[src/rtl/soc_sysid_regs.sv]
// soc_sysid_regs: system-identification register block on an Avalon-MM slave port.
// Fixed ID, build timestamp and capability word, plus software scratch words.
// Optional feature macro: SYSID_UPTIME_EN adds a 64-bit free-running uptime
// counter with an atomic LO/HI split read (hi_snap) and a CTRL.freeze bit.
// Without the macro, words 3..5 read 0, ignore writes, and CAPS[0] is 0.
module soc_sysid_regs #(
  parameter logic [31:0] ID_VALUE    = 32'hC0503000,
  parameter logic [31:0] TIMESTAMP   = 32'd1766243476,
  parameter int unsigned NUM_SCRATCH = 2,
  parameter int unsigned ADDR_W      = 4
) (
  input  logic              clock,
  input  logic              reset,
  input  logic [ADDR_W-1:0] address,
  input  logic              read,
  input  logic              write,
  input  logic [31:0]       writedata,
  input  logic [3:0]        byteenable,
  output logic [31:0]       readdata,
  output logic              readdatavalid
);

  // Register map, word addresses
  localparam logic [ADDR_W-1:0] A_ID      = ADDR_W'(0);
  localparam logic [ADDR_W-1:0] A_TSTAMP  = ADDR_W'(1);
  localparam logic [ADDR_W-1:0] A_CAPS    = ADDR_W'(2);
`ifdef SYSID_UPTIME_EN
  localparam logic [ADDR_W-1:0] A_UP_LO   = ADDR_W'(3);
  localparam logic [ADDR_W-1:0] A_UP_HI   = ADDR_W'(4);
  localparam logic [ADDR_W-1:0] A_CTRL    = ADDR_W'(5);
  localparam logic              UPTIME_PRESENT = 1'b1;
`else
  localparam logic              UPTIME_PRESENT = 1'b0;
`endif
  localparam int unsigned       SCR_BASE  = 8;

  localparam logic [7:0]  CAPS_VERSION = 8'h02;
  localparam logic [31:0] CAPS_VALUE   =
    {CAPS_VERSION, 8'(NUM_SCRATCH), 15'b0, UPTIME_PRESENT};

  // Replace only the byte lanes selected by be.
  function automatic logic [31:0] byte_merge(input logic [31:0] old_v,
                                             input logic [31:0] new_v,
                                             input logic [3:0]  be);
    logic [31:0] r;
    r = old_v;
    for (int unsigned b = 0; b < 4; b++) begin
      if (be[b]) r[8*b +: 8] = new_v[8*b +: 8];
    end
    return r;
  endfunction

  // ---------------------------------------------------------------------------
  // Scratch registers
  // ---------------------------------------------------------------------------
  logic [31:0] scratch_q [NUM_SCRATCH];
  logic [31:0] scratch_d [NUM_SCRATCH];

  // Scratch next-state: byte-lane merge on a write to the matching word
  always_comb begin
    scratch_d = scratch_q;
    for (int unsigned i = 0; i < NUM_SCRATCH; i++) begin
      if (write && (address == ADDR_W'(SCR_BASE + i))) begin
        scratch_d[i] = byte_merge(scratch_q[i], writedata, byteenable);
      end
    end
  end

  // Scratch state register
  always_ff @(posedge clock) begin
    if (reset) begin
      for (int unsigned i = 0; i < NUM_SCRATCH; i++) scratch_q[i] <= '0;
    end else begin
      scratch_q <= scratch_d;
    end
  end

`ifdef SYSID_UPTIME_EN
  // ---------------------------------------------------------------------------
  // Uptime counter, HI snapshot and freeze control
  // ---------------------------------------------------------------------------
  logic [63:0] cnt_q, cnt_d;
  logic [31:0] snap_q, snap_d;
  logic        freeze_q, freeze_d;
  logic        wr_lo, wr_hi, wr_ctrl, rd_lo;

  assign wr_lo   = write && (address == A_UP_LO);
  assign wr_hi   = write && (address == A_UP_HI);
  assign wr_ctrl = write && (address == A_CTRL);
  assign rd_lo   = read  && (address == A_UP_LO);

  // Counter next-state: a preload of either half suppresses the increment
  always_comb begin
    cnt_d = cnt_q;
    if (wr_lo || wr_hi) begin
      if (wr_lo) cnt_d[31:0]  = byte_merge(cnt_q[31:0],  writedata, byteenable);
      if (wr_hi) cnt_d[63:32] = byte_merge(cnt_q[63:32], writedata, byteenable);
    end else if (!freeze_q) begin
      cnt_d = cnt_q + 64'd1;
    end
  end

  // Snapshot and freeze next-state; snapshot takes the live HI seen by the LO read
  always_comb begin
    snap_d   = snap_q;
    freeze_d = freeze_q;
    if (rd_lo) snap_d = cnt_q[63:32];
    if (wr_ctrl && byteenable[0]) freeze_d = writedata[0];
  end

  // Uptime state registers
  always_ff @(posedge clock) begin
    if (reset) begin
      cnt_q    <= '0;
      snap_q   <= '0;
      freeze_q <= 1'b0;
    end else begin
      cnt_q    <= cnt_d;
      snap_q   <= snap_d;
      freeze_q <= freeze_d;
    end
  end
`endif

  // ---------------------------------------------------------------------------
  // Read path
  // ---------------------------------------------------------------------------
  logic [31:0] rdata_q, rdata_d;
  logic        rvalid_q;

  // Read mux over the current (pre-write) register state
  always_comb begin
    rdata_d = '0;
    case (address)
      A_ID:     rdata_d = ID_VALUE;
      A_TSTAMP: rdata_d = TIMESTAMP;
      A_CAPS:   rdata_d = CAPS_VALUE;
`ifdef SYSID_UPTIME_EN
      A_UP_LO:  rdata_d = cnt_q[31:0];
      A_UP_HI:  rdata_d = snap_q;
      A_CTRL:   rdata_d = {31'b0, freeze_q};
`endif
      default: begin
        for (int unsigned i = 0; i < NUM_SCRATCH; i++) begin
          if (address == ADDR_W'(SCR_BASE + i)) rdata_d = scratch_q[i];
        end
      end
    endcase
  end

  // Response register: fixed one-cycle latency, data held until the next read
  always_ff @(posedge clock) begin
    if (reset) begin
      rdata_q  <= '0;
      rvalid_q <= 1'b0;
    end else begin
      rvalid_q <= read;
      if (read) rdata_q <= rdata_d;
    end
  end

  assign readdata      = rdata_q;
  assign readdatavalid = rvalid_q;

endmodule

[config.mk]
export PLATFORM = asap7
export DESIGN_NAME = soc_sysid_regs
export DESIGN_NICKNAME = d
export VERILOG_FILES = /design/src/rtl/soc_sysid_regs.sv
export SDC_FILE = /design/constraint.sdc
export NUM_CORES = 1
export LEC_CHECK = 0
export ABC_AREA = 1
export BUFFER_PORTS_ARGS = -buffer_cell BUFx2_ASAP7_75t_R
export CORE_MARGIN = 1.2
export CORE_UTILIZATION = 60
export CORNER = BC
export CTS_CLUSTER_DIAMETER = 25
export DETAILED_ROUTE_END_ITERATION = 16
export PLACE_DENSITY = 0.83
export SLEW_MARGIN = 40
export SYNTH_ARGS = -nofsm -noshare
export SYNTH_HDL_FRONTEND = slang
export SYNTH_SLANG_ARGS = --single-unit
[constraint.sdc]
# times in ps, capacitances in fF
create_clock -name clock -period 410 [get_ports clock]
set_clock_uncertainty 15 [all_clocks]
set_input_delay 20.5 -clock clock [delete_from_list [all_inputs] [get_ports clock]]
set_output_delay 20.5 -clock clock [all_outputs]
set_load 1 [all_outputs]
==> run metrics, run 1 <==
number of max-cap violations 0; #FFs+latches synth 97; worst slew margin relative to its limit approximately two fifths; Clock Sinks 97; Post-CTS Setup Bufs 0; clk buf depth 2; Worst setup EP type flop; status complete, but fails checks; NumNets Final around 790; Yosys cell types 18; final hold slack -0.0623 ps; synth top area cells DFFHQNx1 (37%), AOI21x1 (20%), NAND3x1 (13%); CP arrival 278 ps; Root Buffer BUFx4; startpoint types primary input; DIE AREA 188 um^2; CTS H-tree depth 3; post-cts sizing count 0; Max Fclk between 3000 and 4000 MHz; Placed Cells between 600 and 700; CORE AREA around 120 um^2; P_leak about 57 nW; Layout Cells excl Fill roughly 840; Via Count 5677; Hold/Removal Path Class primary input to flop; Mapped Cells 574; Worst-path clk slew around 23 ps; Skew-Pair Late Insertion Delay 50 ps; drt total wl 1510 um; Worst path max stage delay 101 ps; delay-heaviest family, CP simple AND/OR/NAND/NOR gates; CTS tree done; CP Data Required Time 431 ps; CP cell instances BUFx2 > BUFx2 > INVx1 > NAND2x2 > NOR2x2 > NAND2x2 > OAI21x1 > AOI21x1; Die H about 14 um; routability cong. 0.540; Setup TNS 0 ps; Main synth FF type DFFHQNx1; Fin. Hold Viols 1; multi-input logic area 40.1 um^2; syn nets approximately 600; CP max stage cell NAND2x2; wire length per cell 1.81 um; Fill cells 563; Via density 6.80; setup violators final 0; Total GRT Usage 10.1%; top-count cell post-synth AOI21x1; failing checks negative hold slack; Area Growth Syn to Fin 22.1%; cts bufs inserted 9; residual DRC count 0; ys async rst share 0%; number of global-route vias before repair between 5000 and 6000; Peak supply drop around 5.8 mV; syn_area_per_cell 0.134 um^2; number of synthesis warnings 1; unrepaired setup endpoints after global routing false; Iter 0 DRT Violations 115; DIE WIDTH ~14 um; crit path kind primary input to flop; Ant. Diodes 0; CTS Hold Buffers Added 130; Initial Util 61.8%; GRT overflow 0; Mapped Area a little under 80 um^2; antenna viol nets, final 0; port bufs 76; Synth top area share 36.8%; pin count of the biggest net entering global routing 56; register area share after synthesis around 37%; row count 41; Critical Path Fanout Max 33; CP Buf/Inv Count 3; Reg area 28.3 um^2; pwr/cell area approximately 8400 mW/mm^2; Least-Margin Pin Slew 194 ps; # IOs 77; period utilization 62.7%; Pre-Repair DR Iteration Count 4; Final Max Tran Viols 0; share of layout cells above drive strength 1 31.7%; global-route wire length before repair around 2500 um; min Tclk post-route between 200 and 300 ps; Final HPWL DP 920 um; area leader, netlist DFFHQNx1; synth cell count leaders AOI21x1 (130), INVx1 (104), DFFHQNx1 (97)
==> per-stage QoR <==
stage          setup slack, ps  area, um^2  power, mW  util, %
5_1_grt                    147        93.9      0.805     75.5
2_1_floorplan              256        76.9      0.451        -
3_5_place_dp               122        81.6      0.476     65.6
4_1_cts                    161        93.9      0.789     75.5
3_3_place_gp               125        81.6      0.475     65.6
6_report                   153        93.9      0.789     75.5
==> state kept, by name, indices dropped and copies added, names as in the netlist <==
register       cells
readdatavalid      1
readdata          32
scratch_q         64
==> layout by cell type (no fill, tap or decap), types with 3 or more instances in the layout <==
master,count
BUFx3,6
BUFx2,205
AOI22x1,15
AOI21x1,130
INVx1,104
DFFHQNx1,97
OAI21x1,64
BUFx24,3
NAND2x2,5
AO21x1,32
NOR2x1,5
NAND3x1,64
BUFx4,9
==> kinds of logic (layout without fill, tap and decap cells) <==
logic type      after synthesis  in the layout  synth area share [%]
flops                        97             97                  36.8
simple gates                 81             81                  16.3
compound gates              241            241                  35.9
buf+inv                     155            334                  11.0
==> layout make-up <==
cell class	count	share of cell area, %
Sequential cell	97	30.1
Multi-Input combinational cell	322	42.8
Inverter	106	4.97
Clock buffer	14	2.75
Clock inverter	2	0.202
Tap cell	82	2.55
Timing Repair Buffer	212	16.6
==> worst paths after layout <==
path	slack (ps)	endpoint	start	cells after the start
worst max-delay path	153	scratch_q[29]$_SDFFE_PP0P_	address[2]	8
worst min-delay path	-0.06	readdata[1]$_SDFFE_PP0P_	read	3
worst max register to register	306	readdata[5]$_SDFFE_PP0P_	scratch_q[5]$_SDFFE_PP0P_	3
worst min register to register	30	scratch_q[36]$_SDFFE_PP0P_	scratch_q[36]$_SDFFE_PP0P_	3
==> power breakdown <==
group / internal, mW / total [mW] / switching, mW
registers: 0.363 / 0.367 / 0.00416
logic: 0.0456 / 0.116 / 0.0701
clock network: 0.175 / 0.306 / 0.131
==> worst register-to-register path, delay by kind of cell (launching register included) <==
family	cells	stage delay, ps
buf+inv	1	14
flops	1	37
compound gates	2	26
==> layer usage <==
metal	track usage [%]	vias to the layer above	wire length, um
M3	21.5	268	789
M5	3.46	0	58
M6	0	0	0
M4	2.07	66	112
M2	21.7	3103	553
M1	-	2240	-
M7	0	-	0
No activity file was read; power rests on OpenSTA's default activity.
==> inputs of run 2 (changes only) <==
--- a/config.mk
+++ b/config.mk
@@ -8,11 +8,11 @@
 export ABC_AREA = 1
 export BUFFER_PORTS_ARGS = -buffer_cell BUFx2_ASAP7_75t_R
 export CORE_MARGIN = 1.2
-export CORE_UTILIZATION = 60
+export CORE_UTILIZATION = 53
 export CORNER = BC
 export CTS_CLUSTER_DIAMETER = 25
 export DETAILED_ROUTE_END_ITERATION = 16
-export PLACE_DENSITY = 0.83
+export PLACE_DENSITY = 0.77
 export SLEW_MARGIN = 40
 export SYNTH_ARGS = -nofsm -noshare
 export SYNTH_HDL_FRONTEND = slang
==> constraint.sdc (replaced) <==
# times in ps, capacitances in fF
create_clock -name clock -period 230 [get_ports clock]
set_clock_uncertainty 15 [all_clocks]
set_input_delay 11.5 -clock clock [delete_from_list [all_inputs] [get_ports clock]]
set_output_delay 11.5 -clock clock [all_outputs]
set_load 1 [all_outputs]
==> run 2 against run 1 <==
  * The run still ends with negative hold slack unresolved
  * Clock power is 19% higher
  * Die area is 11% higher
  * Sequential cell count stayed put
  * Hold slack worse by 0.26 ps
  * Non-clock buffer count is 46 higher
  * Routed wire length is 1.8% higher
  * Final cell count is 6.2% higher
  * Power is 56% higher
  * Via count is 2.0% higher
  * Sequential power is 78% higher
  * Critical path type unchanged
  * Largest cell class unchanged
  * Largest power group unchanged
==> run metrics, run 2 (synthesis gave the netlist of run 1 again) <==
antenna viol nets, final 0 (unchanged); min Tclk post-route 156 ps; most frequent cells in the layout BUFx2 (241), AOI21x1 (130), INVx1 (104); Worst setup EP type flop; M3 usage 19.4% (-2.1 points); Placed Cells 706 (+2.5%); Final WS setup 73.6 ps (-79.5 ps); Setup TNS 0 ps (unchanged); # IOs 77 (unchanged); number of flip-flops in the largest register 64 (unchanged); post-cts sizing count 0 (unchanged); CORE AREA 142 um^2 (+15%); CP arrival 182 ps (-96 ps); cts bufs inserted 9 (unchanged); GRT overflow 0 (unchanged); global-route wire length before repair 2580 um (+1.8%); Final Max Tran Viols 0 (unchanged); Skew-Pair Late Insertion Delay 49 ps (about the same); Worst R2R Setup Slack 114 ps (-192 ps); failing checks negative hold slack; grt M4 use 2.22% (+0.15 points); commonest non-fill, non-tap cell in the layout BUFx2; Worst-path clk slew 21 ps (-2 ps); crit path kind primary input to flop; CTS tree done; pre-CTS setup slack 45.8 ps (-76.7 ps); Critical Path Fanout Max 12 (-64%); final hold slack -0.326 ps (-0.264 ps); Clock Sinks 97 (unchanged); Total GRT Usage 9.35% (-0.70 points); placed cell area 83.2 um^2 (+2.0%); Area Growth Syn to Fin 26.0%; Via Count 5792 (+2.0%); Peak supply drop 4.00 mV (-31%); port bufs 76 (unchanged); Root Buffer BUFx4; number of global-route vias before repair 5619 (+2.4%); Least-Margin Pin Slew 170 ps (-23.8 ps); status complete, but fails checks; Final HPWL DP 977 um (+6.3%); drt total wl 1540 um (+1.8%); delay-heaviest family, CP buffers and inverters; DIE AREA 209 um^2 (+11%); NumNets Final 838 (+5.8%); Die H 14.4 um (+5.3%); CTS H-tree depth 3 (unchanged); Pre-Repair DR Iteration Count 4 (unchanged); Fin. Hold Viols 1 (unchanged); setup violators final 0 (unchanged); Iter 0 DRT Violations 90 (-22%); GRT M2 Usage 20.5% (-1.2 points); Ant. Diodes 0 (unchanged); Fill cells 753 (+34%); worst slew margin relative to its limit 46.9% (+7.4 points); routability cong. 0.534 (-1.2%); Initial Util 54.0% (-7.8 points); clk buf depth 2 (unchanged); period utilization 68.0%; number of max-cap violations 0 (unchanged); residual DRC count 0 (unchanged); CP max stage cell NAND2x2; row count 44 (+7.3%); Hold/Removal Path Class primary input to flop; pwr/cell area 12700 mW/mm^2 (+52%); largest register by flop count scratch_q; total power 1.23 mW (+56%); CP Data Required Time 256 ps (-175 ps); GRT Max-Usage Layer M2; Layout Cells excl Fill 887 (+6.2%); pin count of the biggest net entering global routing 55 (-1.8%); P_leak 59.7 nW (+5.2%); Worst path max stage delay 29 ps (-72 ps); Final Cell Area 96.9 um^2 (+3.2%); DIE WIDTH 14.4 um (+5.3%); share of layout cells above drive strength 1 35.7% (+3.9 points); startpoint types primary input; unrepaired setup endpoints after global routing false; CP cell instances BUFx2 > BUFx2 > INVx1 > NAND2x2 > NOR2x2 > NAND2x2 > BUFx6f > OAI21x1 > AOI21x1 > BUFx2; Max Fclk 6390 MHz; CP Buf/Inv Count 5 (+2); wire length per cell 1.74 um (-4.2%); Via density 6.53 (-4.0%); most frequent CP cell BUFx2
-- run 2: worst paths after layout --
kind,start,endpoint,depth (start not counted)
setup reg to reg,readdata[6]$_SDFFE_PP0P_,readdata[6]$_SDFFE_PP0P_,4
hold / removal,reset,scratch_q[60]$_SDFFE_PP0P_,5
hold reg to reg,scratch_q[37]$_SDFFE_PP0P_,readdata[5]$_SDFFE_PP0P_,3
setup / recovery,address[2],scratch_q[58]$_SDFFE_PP0P_,10
-- run 2: per-layer routing --
layer / wire length [um] / vias to the layer above
M7: 0 / -
M6: 0 / 0
M5: 56 / 0
M4: 120 / 50
M3: 786 / 259
M2: 578 / 3151
M1: - / 2332
-- run 2: worst register-to-register path: stages, from the launching register on --
cell and delay, ps:
DFFHQNx1 41, AO21x1 17, BUFx2 15, AOI21x1 9, BUFx2 15
-- run 2: stage by stage --
stage | util [%] | hold slack, ps
2_1_floorplan | - | 3.04
3_3_place_gp | 58.4 | 19.1
3_5_place_dp | 58.4 | 19.5
4_1_cts | 67.1 | -32.1
5_1_grt | 68.0 | 0.994
6_report | 68.0 | -0.326
-- run 2: power breakdown --
group | internal (mW) | switching, mW | total, mW | leakage (nW)
Combinational | 0.0887 | 0.127 | 0.216 | 42.6
Clock | 0.154 | 0.209 | 0.363 | 1.21
Sequential | 0.648 | 0.00773 | 0.655 | 15.9
Total | 0.890 | 0.344 | 1.23 | 59.7
-- run 2: layout make-up --
cell class                      count  area, um^2  area share (%)
Inverter                          106        4.67            4.82
Timing Repair Buffer              258        19.6            20.2
Sequential cell                    97        28.3            29.2
Multi-Input combinational cell    322        40.1            41.4
Clock buffer                       15        1.57            1.63
Tap cell                           88        2.57            2.65
Clock inverter                      1      0.0729          0.0752
-- run 2: repair_timing --
action,CTS,global route
hold endpoints to repair,92,30
setup buffers,0,0
hold buffers,146,19
==> inputs of run 3 (changes only) <==
--- a/config.mk
+++ b/config.mk
@@ -8,11 +8,11 @@
 export ABC_AREA = 1
 export BUFFER_PORTS_ARGS = -buffer_cell BUFx2_ASAP7_75t_R
 export CORE_MARGIN = 1.2
-export CORE_UTILIZATION = 53
+export CORE_UTILIZATION = 59
 export CORNER = BC
 export CTS_CLUSTER_DIAMETER = 25
 export DETAILED_ROUTE_END_ITERATION = 16
-export PLACE_DENSITY = 0.77
+export PLACE_DENSITY = 0.82
 export SLEW_MARGIN = 40
 export SYNTH_ARGS = -nofsm -noshare
 export SYNTH_HDL_FRONTEND = slang
==> constraint.sdc (replaced) <==
# times in ps, capacitances in fF
create_clock -name clock -period 160 [get_ports clock]
set_clock_uncertainty 15 [all_clocks]
set_input_delay 8 -clock clock [delete_from_list [all_inputs] [get_ports clock]]
set_output_delay 8 -clock clock [all_outputs]
set_load 1 [all_outputs]
==> run 3 against run 2 <==
  * The flow now finishes without violations
  * Register-to-register slack got worse by 67 ps
  * Design area rose by 8.3%
  * Via count rose by 12%
  * Final cell count rose by 11%
  * Hold slack improved by 4.1 ps
  * Clock power rose by 51%
  * Critical path type unchanged
  * Largest cell class unchanged
  * Largest power group unchanged
==> run metrics, run 3 (synthesis gave the netlist of run 1 again) <==
status finished clean; R2R depth 4 (unchanged); residual DRC count 0 (unchanged); Total GRT Usage 10.5% (+1.1 points); wire length on M4 172 um (+43%); P_leak 67.5 nW (+13%); Worst Hold Endpoint readdata[5]$_SDFFE_PP0P_; Setup TNS 0 ps (unchanged); Clock Sinks 97 (unchanged); Final Max Tran Viols 0 (unchanged); CP cell instances BUFx2 > BUFx2 > INVx1 > NAND2x2 > NOR3x2 > BUFx6f > NAND3x1 > BUFx2 > AOI21x1 > BUFx2; CTS tree done; pwr/cell area 17500 mW/mm^2 (+37%); NumNets Final 942 (+12%); delay-heaviest family, CP buffers and inverters; Hold Crit Start read; CORE AREA 126 um^2 (-12%); crit path kind primary input to flop; hold path depth 5 (unchanged); number of flip-flops in the largest register 64 (unchanged); min Tclk post-route 142 ps; Initial Util 61.2% (+7.3 points); # IOs 77 (unchanged); CP Buf/Inv Count 6 (+1); row count 41 (-6.8%); CP max stage cell BUFx6f; Fin. Hold Viols 0 (-1); Max Fclk 7060 MHz; Final Cell Area 105 um^2 (+8.3%); startpoint types primary input; most frequent CP cell BUFx2; DIE WIDTH 13.8 um (-4.3%); period utilization 88.5%; M3 wire len 934 um (+19%); largest register by flop count scratch_q; number of global-route vias before repair 5599 (-0.36%); Final HPWL DP 1040 um (+6.4%); CP arrival 174 ps (-8 ps); Iter 0 DRT Violations 94 (+4.4%); Worst path max stage delay 23 ps (-6 ps); clk buf depth 2 (unchanged); Pre-Repair DR Iteration Count 4 (unchanged); unrepaired setup endpoints after global routing false; pin count of the biggest net entering global routing 39 (-29%); Ant. Diodes 0 (unchanged); final hold slack 3.73 ps (+4.06 ps); worst reg2reg path startpoint scratch_q[58]$_SDFFE_PP0P_; drt total wl 1790 um (+16%); Worst setup EP type flop; global-route wire length before repair 2640 um (+2.2%); Die H 13.8 um (-4.3%); Worst R2R Setup Slack 47 ps (-67 ps); Layout Cells excl Fill 985 (+11%); Area Growth Syn to Fin 36.5%; commonest non-fill, non-tap cell in the layout BUFx2; placed cell area 84.8 um^2 (+1.9%); Hold/Removal Path Class primary input to flop; antenna viol nets, final 0 (unchanged); GRT overflow 0 (unchanged); Root Buffer BUFx4; number of max-cap violations 0 (unchanged); DIE AREA 191 um^2 (-8.5%); Via Count 6490 (+12%); most frequent cells in the layout BUFx2 (330), AOI21x1 (130), INVx1 (104); CTS H-tree depth 3 (unchanged); total power 1.83 mW (+49%); Placed Cells 716 (+1.4%); setup violators final 0 (unchanged); cts bufs inserted 9 (unchanged); CP Data Required Time 193 ps (-63 ps); Worst-path clk slew 20 ps (about the same); Critical Path Fanout Max 15 (+3); WL M2 621 um (+7.4%); RR Endpoint scratch_q[58]$_SDFFE_PP0P_; Skew-Pair Late Insertion Delay 49 ps (about the same); post-cts sizing count 0 (unchanged); share of layout cells above drive strength 1 43.1% (+7.4 points); worst slew margin relative to its limit 70.6% (+24 points); Via density 6.59 (+0.90%); Peak supply drop 6.32 mV (+58%); Least-Margin Pin Slew 94.2 ps (-75.7 ps); routability cong. 0.553 (+3.5%); wire length per cell 1.82 um (+4.7%); port bufs 76 (unchanged)
[run 3: changes by cell type in the layout (fill, tap and decap cells not counted), sizes merged]
| cell | change |
|---|---|
| BUF | +104 |
[run 3: metrics by stage]
| step | util [%] | setup WS, ps |
|---|---|---|
| floorplan | - | 18.4 |
| CTS | 77.4 | 21.2 |
| global route | 83.6 | 14.2 |
| global placement | 67.5 | 5.31 |
| finish | 83.6 | 18.4 |
| detailed placement | 67.5 | 4.09 |
[run 3: power by group]
group	internal [mW]	switching, mW
Sequential	0.931	0.0107
Clock	0.241	0.309
Combinational	0.150	0.193
[run 3: how the worst max path moves through the flow]
stage,slack [ps],cells after the start,to,start
global placement,5,8,scratch_q[52]$_SDFFE_PP0P_,address[2]
finish,18,10,scratch_q[35]$_SDFFE_PP0P_,address[2]
detailed placement,4,8,scratch_q[53]$_SDFFE_PP0P_,address[2]
CTS,21,2,readdata[0],readdata[0]$_SDFFE_PP0P_
floorplan,18,5,scratch_q[10]$_SDFFE_PP0P_,byteenable[1]
global route,14,2,readdata[0],readdata[0]$_SDFFE_PP0P_
[run 3: repair_timing]
| action | CTS | global route |
|---|---|---|
| setup buffers | 0 | 0 |
| endpoints found under the hold margin | 97 | 60 |
| hold buffers | 147 | 106 |
[run 3: metal layers]
layer  vias up  share of wire [%]  global-route usage [%]
M4          65                9.6                    2.28
M3         396                 52                    22.3
M2        3487                 35                    22.9
M7           -                  0                       0
M6           0                  0                       0
M1        2540                  -                       -
M5           2                3.5                    3.30
[run 3: tightest hold or removal path, cell delays in order]
cell	delay, ps
BUFx2	10
BUFx2	12
BUFx2	13
BUFx3	25
AOI21x1	12
[run 3: final cells by class]
type                            instances  area [um^2]
Tap cell                               82         2.39
Fill cell                             454         20.6
Sequential cell                        97         28.3
Clock inverter                          1       0.0729
Inverter                              106         4.67
Timing Repair Buffer                  362         27.8
Clock buffer                           15         1.65
Multi-Input combinational cell        322         40.1
